### src/rtl/even_parity_serial_tx.sv
// Even-parity serial transmitter: takes one byte on a valid/ready handshake and shifts it out
// LSB-first as start, data, parity and stop bits, each bit held CLKS_PER_BIT clock cycles.
module even_parity_serial_tx #(
  parameter int DATA_W       = 8,
  parameter int CLKS_PER_BIT = 4,
  parameter int STOP_BITS    = 1
) (
  input  logic              clk,
  input  logic              rst_n,
  input  logic [DATA_W-1:0] in_data,
  input  logic              in_valid,
  output logic              in_ready,
  output logic              tx_out,
  output logic              parity_out,
  output logic              busy
);

  localparam int CNT_W = $clog2(STOP_BITS * CLKS_PER_BIT + 1);
  localparam int BIT_W = $clog2(DATA_W + 1);

  localparam logic [CNT_W-1:0] BIT_LAST  = CNT_W'(CLKS_PER_BIT - 1);
  localparam logic [CNT_W-1:0] STOP_LAST = CNT_W'(STOP_BITS * CLKS_PER_BIT - 1);
  localparam logic [BIT_W-1:0] DATA_LAST = BIT_W'(DATA_W - 1);

  typedef enum logic [2:0] {
    IDLE   = 3'd0,
    START  = 3'd1,
    DATA   = 3'd2,
    PARITY = 3'd3,
    STOP   = 3'd4
  } state_t;

  state_t            state;
  state_t            state_nxt;
  logic [CNT_W-1:0]  clk_cnt;
  logic [BIT_W-1:0]  bit_cnt;
  logic [DATA_W-1:0] shreg;
  logic              parity_q;

  logic accept;
  logic bit_done;
  logic stop_done;

  assign accept    = (state == IDLE) && in_valid;
  assign bit_done  = (clk_cnt == BIT_LAST);
  assign stop_done = (clk_cnt == STOP_LAST);

  // NOTE: sequential state uses non-blocking assignments only, so every flop samples
  // the pre-edge values regardless of the order of statements or blocks.
  always_ff @(posedge clk) begin
    if (!rst_n) begin
      state <= IDLE;
    end else begin
      state <= state_nxt;
    end
  end

  // NOTE: every combinational output gets a default before the case, so no path
  // through the block leaves a variable unassigned and no latch is inferred.
  always_comb begin
    state_nxt = state;
    case (state)
      IDLE:    if (accept) state_nxt = START;
      START:   if (bit_done) state_nxt = DATA;
      DATA:    if (bit_done && (bit_cnt == DATA_LAST)) state_nxt = PARITY;
      PARITY:  if (bit_done) state_nxt = STOP;
      STOP:    if (stop_done) state_nxt = IDLE;
      default: state_nxt = IDLE;
    endcase
  end

  // NOTE: the shift register is reset as well, so an aborted frame leaves no stale
  // byte behind; it is small enough that this costs nothing worth avoiding.
  always_ff @(posedge clk) begin
    if (!rst_n) begin
      clk_cnt  <= '0;
      bit_cnt  <= '0;
      shreg    <= '0;
      parity_q <= 1'b0;
    end else if (accept) begin
      clk_cnt  <= '0;
      bit_cnt  <= '0;
      shreg    <= in_data;
      parity_q <= ^in_data;
    end else if (state != IDLE) begin
      // The stop phase spans all stop bits as one long bit; every other phase is one bit.
      if ((state == STOP) ? stop_done : bit_done) begin
        clk_cnt <= '0;
      end else begin
        clk_cnt <= clk_cnt + CNT_W'(1);
      end
      if ((state == DATA) && bit_done) begin
        shreg   <= shreg >> 1;
        bit_cnt <= (bit_cnt == DATA_LAST) ? '0 : bit_cnt + BIT_W'(1);
      end
    end
  end

  always_comb begin
    tx_out = 1'b1;
    case (state)
      IDLE:    tx_out = 1'b1;
      START:   tx_out = 1'b0;
      DATA:    tx_out = shreg[0];
      PARITY:  tx_out = parity_q;
      STOP:    tx_out = 1'b1;
      default: tx_out = 1'b1;
    endcase
  end

  assign in_ready   = (state == IDLE);
  assign busy       = (state != IDLE);
  assign parity_out = parity_q;

endmodule

### config.mk
export PLATFORM = ihp-sg13g2
export DESIGN_NAME = even_parity_serial_tx
export DESIGN_NICKNAME = d
export VERILOG_FILES = /design/src/rtl/even_parity_serial_tx.sv
export SDC_FILE = /design/constraint.sdc
export NUM_CORES = 1
export LEC_CHECK = 0
export BUFFER_PORTS_ARGS = -buffer_cell sg13g2_buf_2
export CAP_MARGIN = 20
export CORE_MARGIN = 25
export CORE_UTILIZATION = 41
export CTS_CLUSTER_SIZE = 7
export DETAILED_ROUTE_END_ITERATION = 12
export GPL_ROUTABILITY_DRIVEN = 0
export SLEW_MARGIN = 15
export SYNTH_ARGS = -nofsm -noshare
export SYNTH_HDL_FRONTEND = slang
export SYNTH_SLANG_ARGS = --single-unit
### constraint.sdc
create_clock -name clk -period 1.2 [get_ports clk]
set_clock_uncertainty 0.1 [all_clocks]
set_input_delay 0.12 -clock clk [delete_from_list [all_inputs] [get_ports clk]]
set_output_delay 0.12 -clock clk [all_outputs]
set_load 0.01 [all_outputs]
==> impl_metrics.tcl, run 1 <==
set metrics [dict create \
    cts.clk_slew.worst_paths_ns 0.05 \
    die-area_mm2 0.0138 \
    design_power_total_mw 1.22 \
    avgViaCountPerCell 5.47 \
    wl_per_cell_um 19.4 \
    overflow 0 \
    period_needed_ns 1.09 \
    power_density_mw_per_mm2 562 \
    setup-violations-final 0 \
    fin_nets 167 \
    syn_area_per_cell_um2 16.6 \
    post_cts_resized 0 \
    grt_pass1_vias 872 \
    cts_buffers 5 \
    grt_use_total 0.0329 \
    synth_seq_area_share 0.500 \
    max_freq_mhz 915 \
    metal3WireLength_um 1190 \
    drtPass1Iterations 4 \
    holdBufCountCts 0 \
    synth_top_area_cell "dfrbpq_1" \
    drv_fanout 0 \
    vdd_ir_drop_max_uv 10100 \
    p_leak_nw 138 \
    postCtsSetupBuffers 0 \
    clock_path_buffers 2 \
    grt_max_degree 9 \
    fp-row-count 17 \
    cp.buffers_inverters 1 \
    yosys_warnings 1 \
    crit_fanout 4 \
    final_cell_mix "a21oi_1 (21), buf_2 (21), dfrbpq_1 (19), tiehi (19), nand2_1 (12)" \
    initial_utilization 0.435 \
    synthTopCellsByArea "dfrbpq_1 (50%), a21oi_1 (10%), xnor2_1 (8.6%)" \
    ys_ff_latch 19 \
    maxCapViolCount 0 \
    hpwl_um 2490 \
    slew_violations 0 \
    setup.worst_path.end_class "register" \
    num_vias 848 \
    syn_to_final_growth_pct 16.7 \
    reg2reg_setup_slack_ns 0.11 \
    synth_top_cell_area_share 0.500 \
    clockRootBuffer "buf_2" \
    portBuffers 14 \
    hold_viol 0 \
    min_path_type "in -> reg" \
    synth_flop_cell "dfrbpq_1" \
    drt_iter0_drc 32 \
    status "completed" \
    worstPathArrival_ns 1.07 \
    place_inst 148 \
    clock_latency_ns 0.19 \
    fp.dieH_um 117 \
    antenna_found_initial 0 \
    wl_metal4_um 44 \
    grt_pass1_wl_um 4900 \
    drive_gt1_frac 0.181 \
    min_period_over_period 0.911 \
    netlist_instances 112 \
    die_w_um 117 \
    finalInstanceArea_mm2 0.00217 \
    cts.sinks 19 \
    ios 15 \
    tightest_slew_ns 0.288 \
    ys_types 26 \
    wl_metal2_um 1760 \
    fp.coreArea_mm2 0.00429 \
    finalSetupTns_ns 0 \
    antenna_left 0 \
    n_antenna_cell 0 \
    rsz0062_at_grt "false" \
    fin_cells 155 \
    cp_top_family "simple AND/OR/NAND/NOR gates" \
    slew_headroom 0.885 \
    synthesis.area_mm2 0.00186 \
    wl_um 3010 \
    required_ns 1.17 \
    htreeDepth 2 \
    max_stage_delay_ns 0.26 \
    taps 0 \
    criticalPathCategory "reg -> reg" \
    nFillCells 268 \
    crit_chain "nand3b_1 > buf_4 > nor4_1 > xnor2_1 > nor2_1" \
    cts_tree "done" \
    route.detailed.drc 0 \
    place_area_mm2 0.00211 \
    slowest_stage "nor4_1" \
    start_kind "register" \
]
[path summary, 6_finish.rpt]
kind                             end  cells past startpoint               startpoint
min reg2reg  bit_cnt[3]$_SDFFE_PP0P_                      2  bit_cnt[3]$_SDFFE_PP0P_
min            shreg[7]$_SDFFE_PN0P_                      3               in_data[7]
max reg2reg  bit_cnt[2]$_SDFFE_PP0P_                      5  clk_cnt[0]$_SDFFE_PP0P_
max          bit_cnt[2]$_SDFFE_PP0P_                      5  clk_cnt[0]$_SDFFE_PP0P_
[state kept, by name (all words and copies together) (netlist names)]
signal and cells:
bit_cnt 4, state 3, clk_cnt 3, parity_out 1
shreg 8
[worst register-to-register path, stage by stage (launching register included)]
cell and delay (ns):
dfrbpq_1 0.22, nand3b_1 0.10, buf_4 0.10, nor4_1 0.26, xnor2_1 0.15, nor2_1 0.05
[power breakdown]
part / internal, mW / switching (mW)
Sequential: 0.887 / 0.0122
Combinational: 0.0481 / 0.0610
Clock: 0.0852 / 0.128
[cell usage after synthesis, drive strengths merged (2+ instances only)]
master and instances:
inv 6, xnor2 11, o21ai 10, nand3 5, nor3 2, buf 6
or3 2, a21oi 21, nand2 13, nor2 6, dfrbpq 19, nand3b 2
nor4 2
[cell families (layout without fill, tap and decap cells)]
logic type	count (synthesis)	count (layout)	share of synthesized area
compound gates	32	32	0.159
xor+xnor	11	11	0.0857
buf+inv	12	37	0.0662
simple gates	37	37	0.186
flops	19	19	0.500
other cells	1	19	0.00389
[final cells by class]
class                      count  area, um^2  share of cell area
inverter                       6        34.5              0.0159
sequential                    19         931               0.428
clock buffer                   5        45.4              0.0209
clock inverter                 1        5.44             0.00250
timing repair buffer          25         218               0.100
tie                           19         138              0.0634
multi-input combinational     80         802               0.369
[per-stage QoR]
stage	worst slack, ns	hold slack (ns)	utilization
finish	0.107	0.0396	0.507
CTS	0.0577	0.0340	0.504
global route	0.00621	0.0363	0.507
floorplan	0.178	0.109	-
detailed placement	0.0774	0.169	0.492
global placement	0.0901	0.169	0.492
[per-layer routing]
metal | up-vias | share of wire | track usage
Metal4 | 4 | 0.015 | 0
Metal1 | 463 | - | -
Metal2 | 364 | 0.58 | 0.0848
Metal5 | - | 0.0040 | 0
Metal3 | 17 | 0.40 | 0.0506
(Power assumes the default switching activity.)
==> inputs of run 2 (changes only) <==
--- a/config.mk
+++ b/config.mk
@@ -12,6 +12,7 @@
 export CTS_CLUSTER_SIZE = 7
 export DETAILED_ROUTE_END_ITERATION = 12
 export GPL_ROUTABILITY_DRIVEN = 0
+export PLACE_DENSITY_LB_ADDON = 0.3
 export SLEW_MARGIN = 15
 export SYNTH_ARGS = -nofsm -noshare
 export SYNTH_HDL_FRONTEND = slang
==> run 2 against run 1 <==
Combinational power is 5% higher. Hold slack got worse by 0.022 ns. Clock power increased by 2%. Largest power group unchanged. Count of clock-buffer cells in the layout unchanged. Via count down 0.59%. Design area grew 1.0%. Non-clock buffer count rose by 1. Highest routed layer is now Metal4.
==> impl_metrics.tcl, run 2 (synthesized netlist as in run 1, its figures left out) <==
set metrics [dict create \
    status "completed" \
    crit_fanout 4 \
    fp-row-count 17 \
    rsz0062_at_grt "true" \
    wl_metal2_um 1990 \
    wl_um 3210 \
    fp.coreArea_mm2 0.00429 \
    ios 15 \
    route.detailed.drc 0 \
    seqPwrFrac 0.730 \
    wl_per_cell_um 20.6 \
    num_vias 843 \
    r2r_start "clk_cnt[1]$_SDFFE_PP0P_" \
    p_int_mw 1.02 \
    cts_tree "done" \
    nFillCells 264 \
    cts.sinks 19 \
    reg2reg_setup_slack_ns 0.08 \
    taps 0 \
    wl_metal4_um 42 \
    metal3WireLength_um 1180 \
    place_area_mm2 0.00212 \
    criticalPathCategory "reg -> reg" \
    p_leak_nw 137 \
    top_register "shreg" \
    final_cell_mix "a21oi_1 (21), tiehi (19), buf_2 (19)" \
    worstPathArrival_ns 1.08 \
    cts.clk_slew.worst_paths_ns 0.06 \
    slew_violations 0 \
    drive_gt1_frac 0.179 \
    layout_commonest_cell "a21oi_1" \
    crit_chain "nand3b_1 > buf_1 > nor4_1 > a221oi_1 > nor3_1" \
    hpwl_um 2600 \
    grt_use_total 0.0337 \
    n_antenna_cell 0 \
    slew_headroom 0.901 \
    grt_pass1_vias 852 \
    place_inst 148 \
    largest_reg_flops 8 \
    setup-violations-final 0 \
    start_kind "register" \
    period_needed_ns 1.12 \
    power_density_mw_per_mm2 561 \
    slowest_stage "dfrbpq_1" \
    clkPwrFrac 0.177 \
    tightest_slew_ns 0.247 \
    drv_fanout 0 \
    clock_path_buffers 2 \
    place_ws_ns 0.0609 \
    hold_start "in_data[7]" \
    grt_max_degree 9 \
    avgViaCountPerCell 5.40 \
    finalInstanceArea_mm2 0.00220 \
    fin_cells 156 \
    swShare 0.169 \
    finalSetupTns_ns 0 \
    combPwrFrac 0.093 \
    vdd_ir_drop_max_uv 5640 \
    syn_to_final_growth_pct 17.8 \
    initial_utilization 0.435 \
    r2r-end "state[0]$_SDFFE_PN0P_" \
    design_power_total_mw 1.23 \
    antenna_left 0 \
    clockRootBuffer "buf_2" \
    die-area_mm2 0.0138 \
    hold_viol 0 \
    portBuffers 14 \
    clock_latency_ns 0.19 \
    p_sw_uw 208 \
    required_ns 1.16 \
    antenna_found_initial 0 \
    overflow 0 \
    grt_pass1_wl_um 5040 \
    r2r_cells 5 \
    whs_path_depth 3 \
    drtPass1Iterations 4 \
    fin_nets 168 \
    cts_buffers 5 \
    drt_iter0_drc 61 \
    min_period_over_period 0.931 \
    fp.dieH_um 117 \
    startpoint "clk_cnt[1]$_SDFFE_PP0P_" \
    min_to "shreg[7]$_SDFFE_PN0P_" \
    max_freq_mhz 895 \
    die_w_um 117 \
    layout_setup_ws_ns 0.0826 \
    maxCapViolCount 0 \
    min_path_type "in -> reg" \
    max_stage_delay_ns 0.22 \
    htreeDepth 2 \
    setup.worst_path.end_class "register" \
    largestRegisters "shreg x8, bit_cnt x4" \
]
==> run 2: per-stage QoR <==
| step | hold WS [ns] | utilization |
|---|---|---|
| finish | 0.0172 | 0.512 |
| global route | 0.00704 | 0.512 |
| CTS | 0.0148 | 0.507 |
| detailed placement | 0.174 | 0.495 |
| global placement | 0.175 | 0.495 |
| floorplan | 0.109 | - |
==> run 2: how the worst max path moves through the flow <==
stage | endpoint | depth (start not counted)
2_1_floorplan | clk_cnt[2]$_SDFFE_PP0P_ | 6
3_3_place_gp | bit_cnt[1]$_SDFFE_PP0P_ | 6
3_5_place_dp | bit_cnt[1]$_SDFFE_PP0P_ | 6
4_1_cts | bit_cnt[1]$_SDFFE_PP0P_ | 6
5_1_grt | bit_cnt[1]$_SDFFE_PP0P_ | 5
6_report | state[0]$_SDFFE_PN0P_ | 5
==> run 2: power by group through the flow <==
stage          combinational (mW)  clock (mW)  sequential [mW]
2_1_floorplan              0.0789           0            0.910
3_3_place_gp                0.112           0            0.912
3_5_place_dp                0.114           0            0.913
4_1_cts                     0.115       0.225            0.899
5_1_grt                     0.128       0.250            0.899
6_report                    0.114       0.218            0.899
==> run 2: cell type report <==
class	instances	area, um^2	area share
Multi-Input combinational cell	80	802	0.365
Timing Repair Buffer	26	238	0.108
Tie cell	19	138	0.0628
Inverter	6	34.5	0.0157
Clock buffer	5	45.4	0.0207
Clock inverter	1	5.44	0.00248
Sequential cell	19	933	0.425
==> run 2: repair_timing <==
action,CTS,global route
setup endpoints to repair,0,6
hold buffers,0,0
endpoints found under the hold margin,0,0
gates resized for setup,0,3
setup buffers,0,2
==> run 2: worst max-delay path, delay by kind of cell (launching register included) <==
kind	cells	cell delay, ns
flops	1	0.22
simple gates	3	0.44
buf+inv	1	0.13
compound gates	1	0.10
==> run 2: layer usage <==
layer / global-route usage / vias to the layer above / share of wire
Metal1: - / 466 / -
Metal2: 0.0976 / 363 / 0.62
Metal3: 0.0436 / 14 / 0.37
Metal4: 0 / 0 / 0.013
Metal5: 0 / - / 0
==> inputs of run 3 (changes only) <==
--- a/config.mk
+++ b/config.mk
@@ -5,6 +5,7 @@
 export SDC_FILE = /design/constraint.sdc
 export NUM_CORES = 1
 export LEC_CHECK = 0
+export ABC_AREA = 1
 export BUFFER_PORTS_ARGS = -buffer_cell sg13g2_buf_2
 export CAP_MARGIN = 20
 export CORE_MARGIN = 25
@@ -12,6 +13,7 @@
 export CTS_CLUSTER_SIZE = 7
 export DETAILED_ROUTE_END_ITERATION = 12
 export GPL_ROUTABILITY_DRIVEN = 0
+export MAX_ROUTING_LAYER = Metal4
 export PLACE_DENSITY_LB_ADDON = 0.3
 export SLEW_MARGIN = 15
 export SYNTH_ARGS = -nofsm -noshare
==> constraint.sdc (replaced) <==
create_clock -name clk -period 1.3 [get_ports clk]
set_clock_uncertainty 0.1 [all_clocks]
set_input_delay 0.13 -clock clk [delete_from_list [all_inputs] [get_ports clk]]
set_output_delay 0.13 -clock clk [all_outputs]
set_load 0.01 [all_outputs]
==> run 3 against run 2 <==
Critical path depth is 1 higher. Sequential share of layout area fell by 0.40 points. Synthesized cell count rose by 17%. Via count up 4.7%.
==> impl_metrics.tcl, run 3 <==
set metrics [dict create \
    status "completed" \
    drive_gt1_frac 0.151 \
    wl_um 3180 \
    finalSetupTns_ns 0 \
    largestRegisters "shreg x8, bit_cnt x4" \
    tightest_slew_ns 0.187 \
    start_kind "register" \
    route.detailed.drc 0 \
    synthesis.area_mm2 0.00189 \
    crit_chain "nor2_2 > nand3_1 > inv_2 > buf_1 > nand2_1 > a21oi_1" \
    maxCapViolCount 0 \
    grt_max_degree 9 \
    holdBufCountCts 0 \
    power_density_mw_per_mm2 862 \
    drtPass1Iterations 4 \
    synth_flop_cell "dfrbpq_1" \
    slew_violations 0 \
    place_ws_ns 0.152 \
    layout_setup_ws_ns 0.133 \
    clock_path_buffers 2 \
    netlist_top_cells_count "nand2_1 (21), o21ai_1 (20), dfrbpq_1 (19)" \
    fp-row-count 17 \
    nFillCells 259 \
    wl_metal2_um 1650 \
    p_int_mw 1.31 \
    yosys_warnings 1 \
    criticalPathCategory "reg -> reg" \
    crit_fanout 6 \
    syn_to_final_growth_pct 17.1 \
    max_freq_mhz 857 \
    holdWs_ns 0.0234 \
    post-synth-top-count-cell "nand2_1" \
    largest_reg_flops 8 \
    top_register "shreg" \
    initial_utilization 0.437 \
    period_needed_ns 1.17 \
    netlist_instances 131 \
    seqPwrFrac 0.560 \
    cts_buffers 5 \
    place_inst 166 \
    min_period_over_period 0.898 \
    clock_latency_ns 0.19 \
    setup-violations-final 0 \
    fp.coreArea_mm2 0.00432 \
    topRoutingLayerUsed "Metal4" \
    finalInstanceArea_mm2 0.00221 \
    place_area_mm2 0.00216 \
    hpwl_um 2530 \
    grt_pass1_wl_um 5260 \
    vdd_ir_drop_max_uv 6440 \
    die_w_um 118 \
    cts_tree "done" \
    avgViaCountPerCell 5.13 \
    cts.clk_slew.worst_paths_ns 0.06 \
    fp.dieH_um 118 \
    antenna_left 0 \
    cts.sinks 19 \
    grt_use_total 0.0478 \
    taps 0 \
    synth_top_area_cell "dfrbpq_1" \
    fin_cells 172 \
    num_vias 883 \
    fin_nets 184 \
    final_cell_mix "nand2_1 (21), o21ai_1 (20), dfrbpq_1 (19), tiehi (19), buf_2 (19)" \
    grt_pass1_vias 887 \
    clkPwrFrac 0.110 \
    combPwrFrac 0.330 \
    clockRootBuffer "buf_2" \
    ys_types 20 \
    swShare 0.310 \
    post_cts_resized 0 \
    portBuffers 14 \
    antenna_found_initial 0 \
    worstPathArrival_ns 1.13 \
    ios 15 \
    drv_fanout 0 \
    metal3WireLength_um 1470 \
    die-area_mm2 0.0139 \
    wl_metal4_um 68 \
    hold_viol 0 \
    overflow 0 \
    synth_seq_area_share 0.493 \
    p_sw_uw 591 \
    synth_top_cell_area_share 0.493 \
    slew_headroom 0.926 \
    min_path_type "in -> reg" \
    slowest_stage "dfrbpq_1" \
    required_ns 1.27 \
    setup.worst_path.end_class "register" \
    design_power_total_mw 1.91 \
    rsz0062_at_grt "false" \
    synthTopCellsByArea "dfrbpq_1 (49%), o21ai_1 (9.6%), nand2_1 (8.1%)" \
    p_leak_nw 139 \
    final_core_util 0.512 \
    ys_ff_latch 19 \
    max_stage_delay_ns 0.23 \
    layout_commonest_cell "nand2_1" \
    drt_iter0_drc 92 \
    postCtsSetupBuffers 0 \
    n_antenna_cell 0 \
    syn_area_per_cell_um2 14.4 \
    htreeDepth 2 \
    wl_per_cell_um 18.5 \
]
-- run 3: cells by family (layout without fill, tap and decap cells) --
family / after synthesis / after routing / share of synthesized area
DFF: 19 / 19 / 0.493
AOI/OAI and AO/OA: 33 / 33 / 0.159
other: 1 / 19 / 0.00384
buffers and inverters: 16 / 39 / 0.0538
and+or+nand+nor: 55 / 55 / 0.236
xor gates and xnor gates: 7 / 7 / 0.0538
-- run 3: path summary, 6_finish.rpt --
kind                                start                      end  slack, ns  depth (start not counted)
setup / recovery    state[0]$_SDFFE_PN0P_    shreg[2]$_SDFFE_PN0P_       0.13                          6
hold / removal                 in_data[0]    shreg[0]$_SDFFE_PN0P_       0.02                          3
setup reg to reg    state[0]$_SDFFE_PN0P_    shreg[2]$_SDFFE_PN0P_       0.13                          6
hold reg to reg   clk_cnt[2]$_SDFFE_PP0P_  clk_cnt[2]$_SDFFE_PP0P_       0.18                          2
-- run 3: layer usage --
| metal | up-vias | global-route usage |
|---|---|---|
| Metal1 | 504 | - |
| Metal2 | 369 | 0.0836 |
| Metal3 | 10 | 0.0571 |
| Metal4 | 0 | 0 |
| Metal5 | - | - |
-- run 3: worst max-delay path: cells and delay by family, from the launching register on --
family,cells,cell delay (ns)
AO/OA/AOI/OAI,1,0.07
buffers and inverters,2,0.28
AND/OR/NAND/NOR,3,0.36
flip-flops,1,0.23
-- run 3: area by class of cell --
class	instances	area, um^2	area share
sequential	19	931	0.421
multi-input combinational	95	849	0.384
timing repair buffer	19	163	0.0738
tie	19	138	0.0623
inverter	14	79.8	0.0361
clock buffer	5	45.4	0.0205
clock inverter	1	5.44	0.00246
-- run 3: power groups by stage --
stage	Sequential (mW)	Combinational, mW	Clock [mW]
floorplan	1.07	0.441	0
global placement	1.08	0.616	0
detailed placement	1.08	0.631	0
CTS	1.07	0.633	0.220
global route	1.08	0.711	0.246
finish	1.07	0.630	0.209
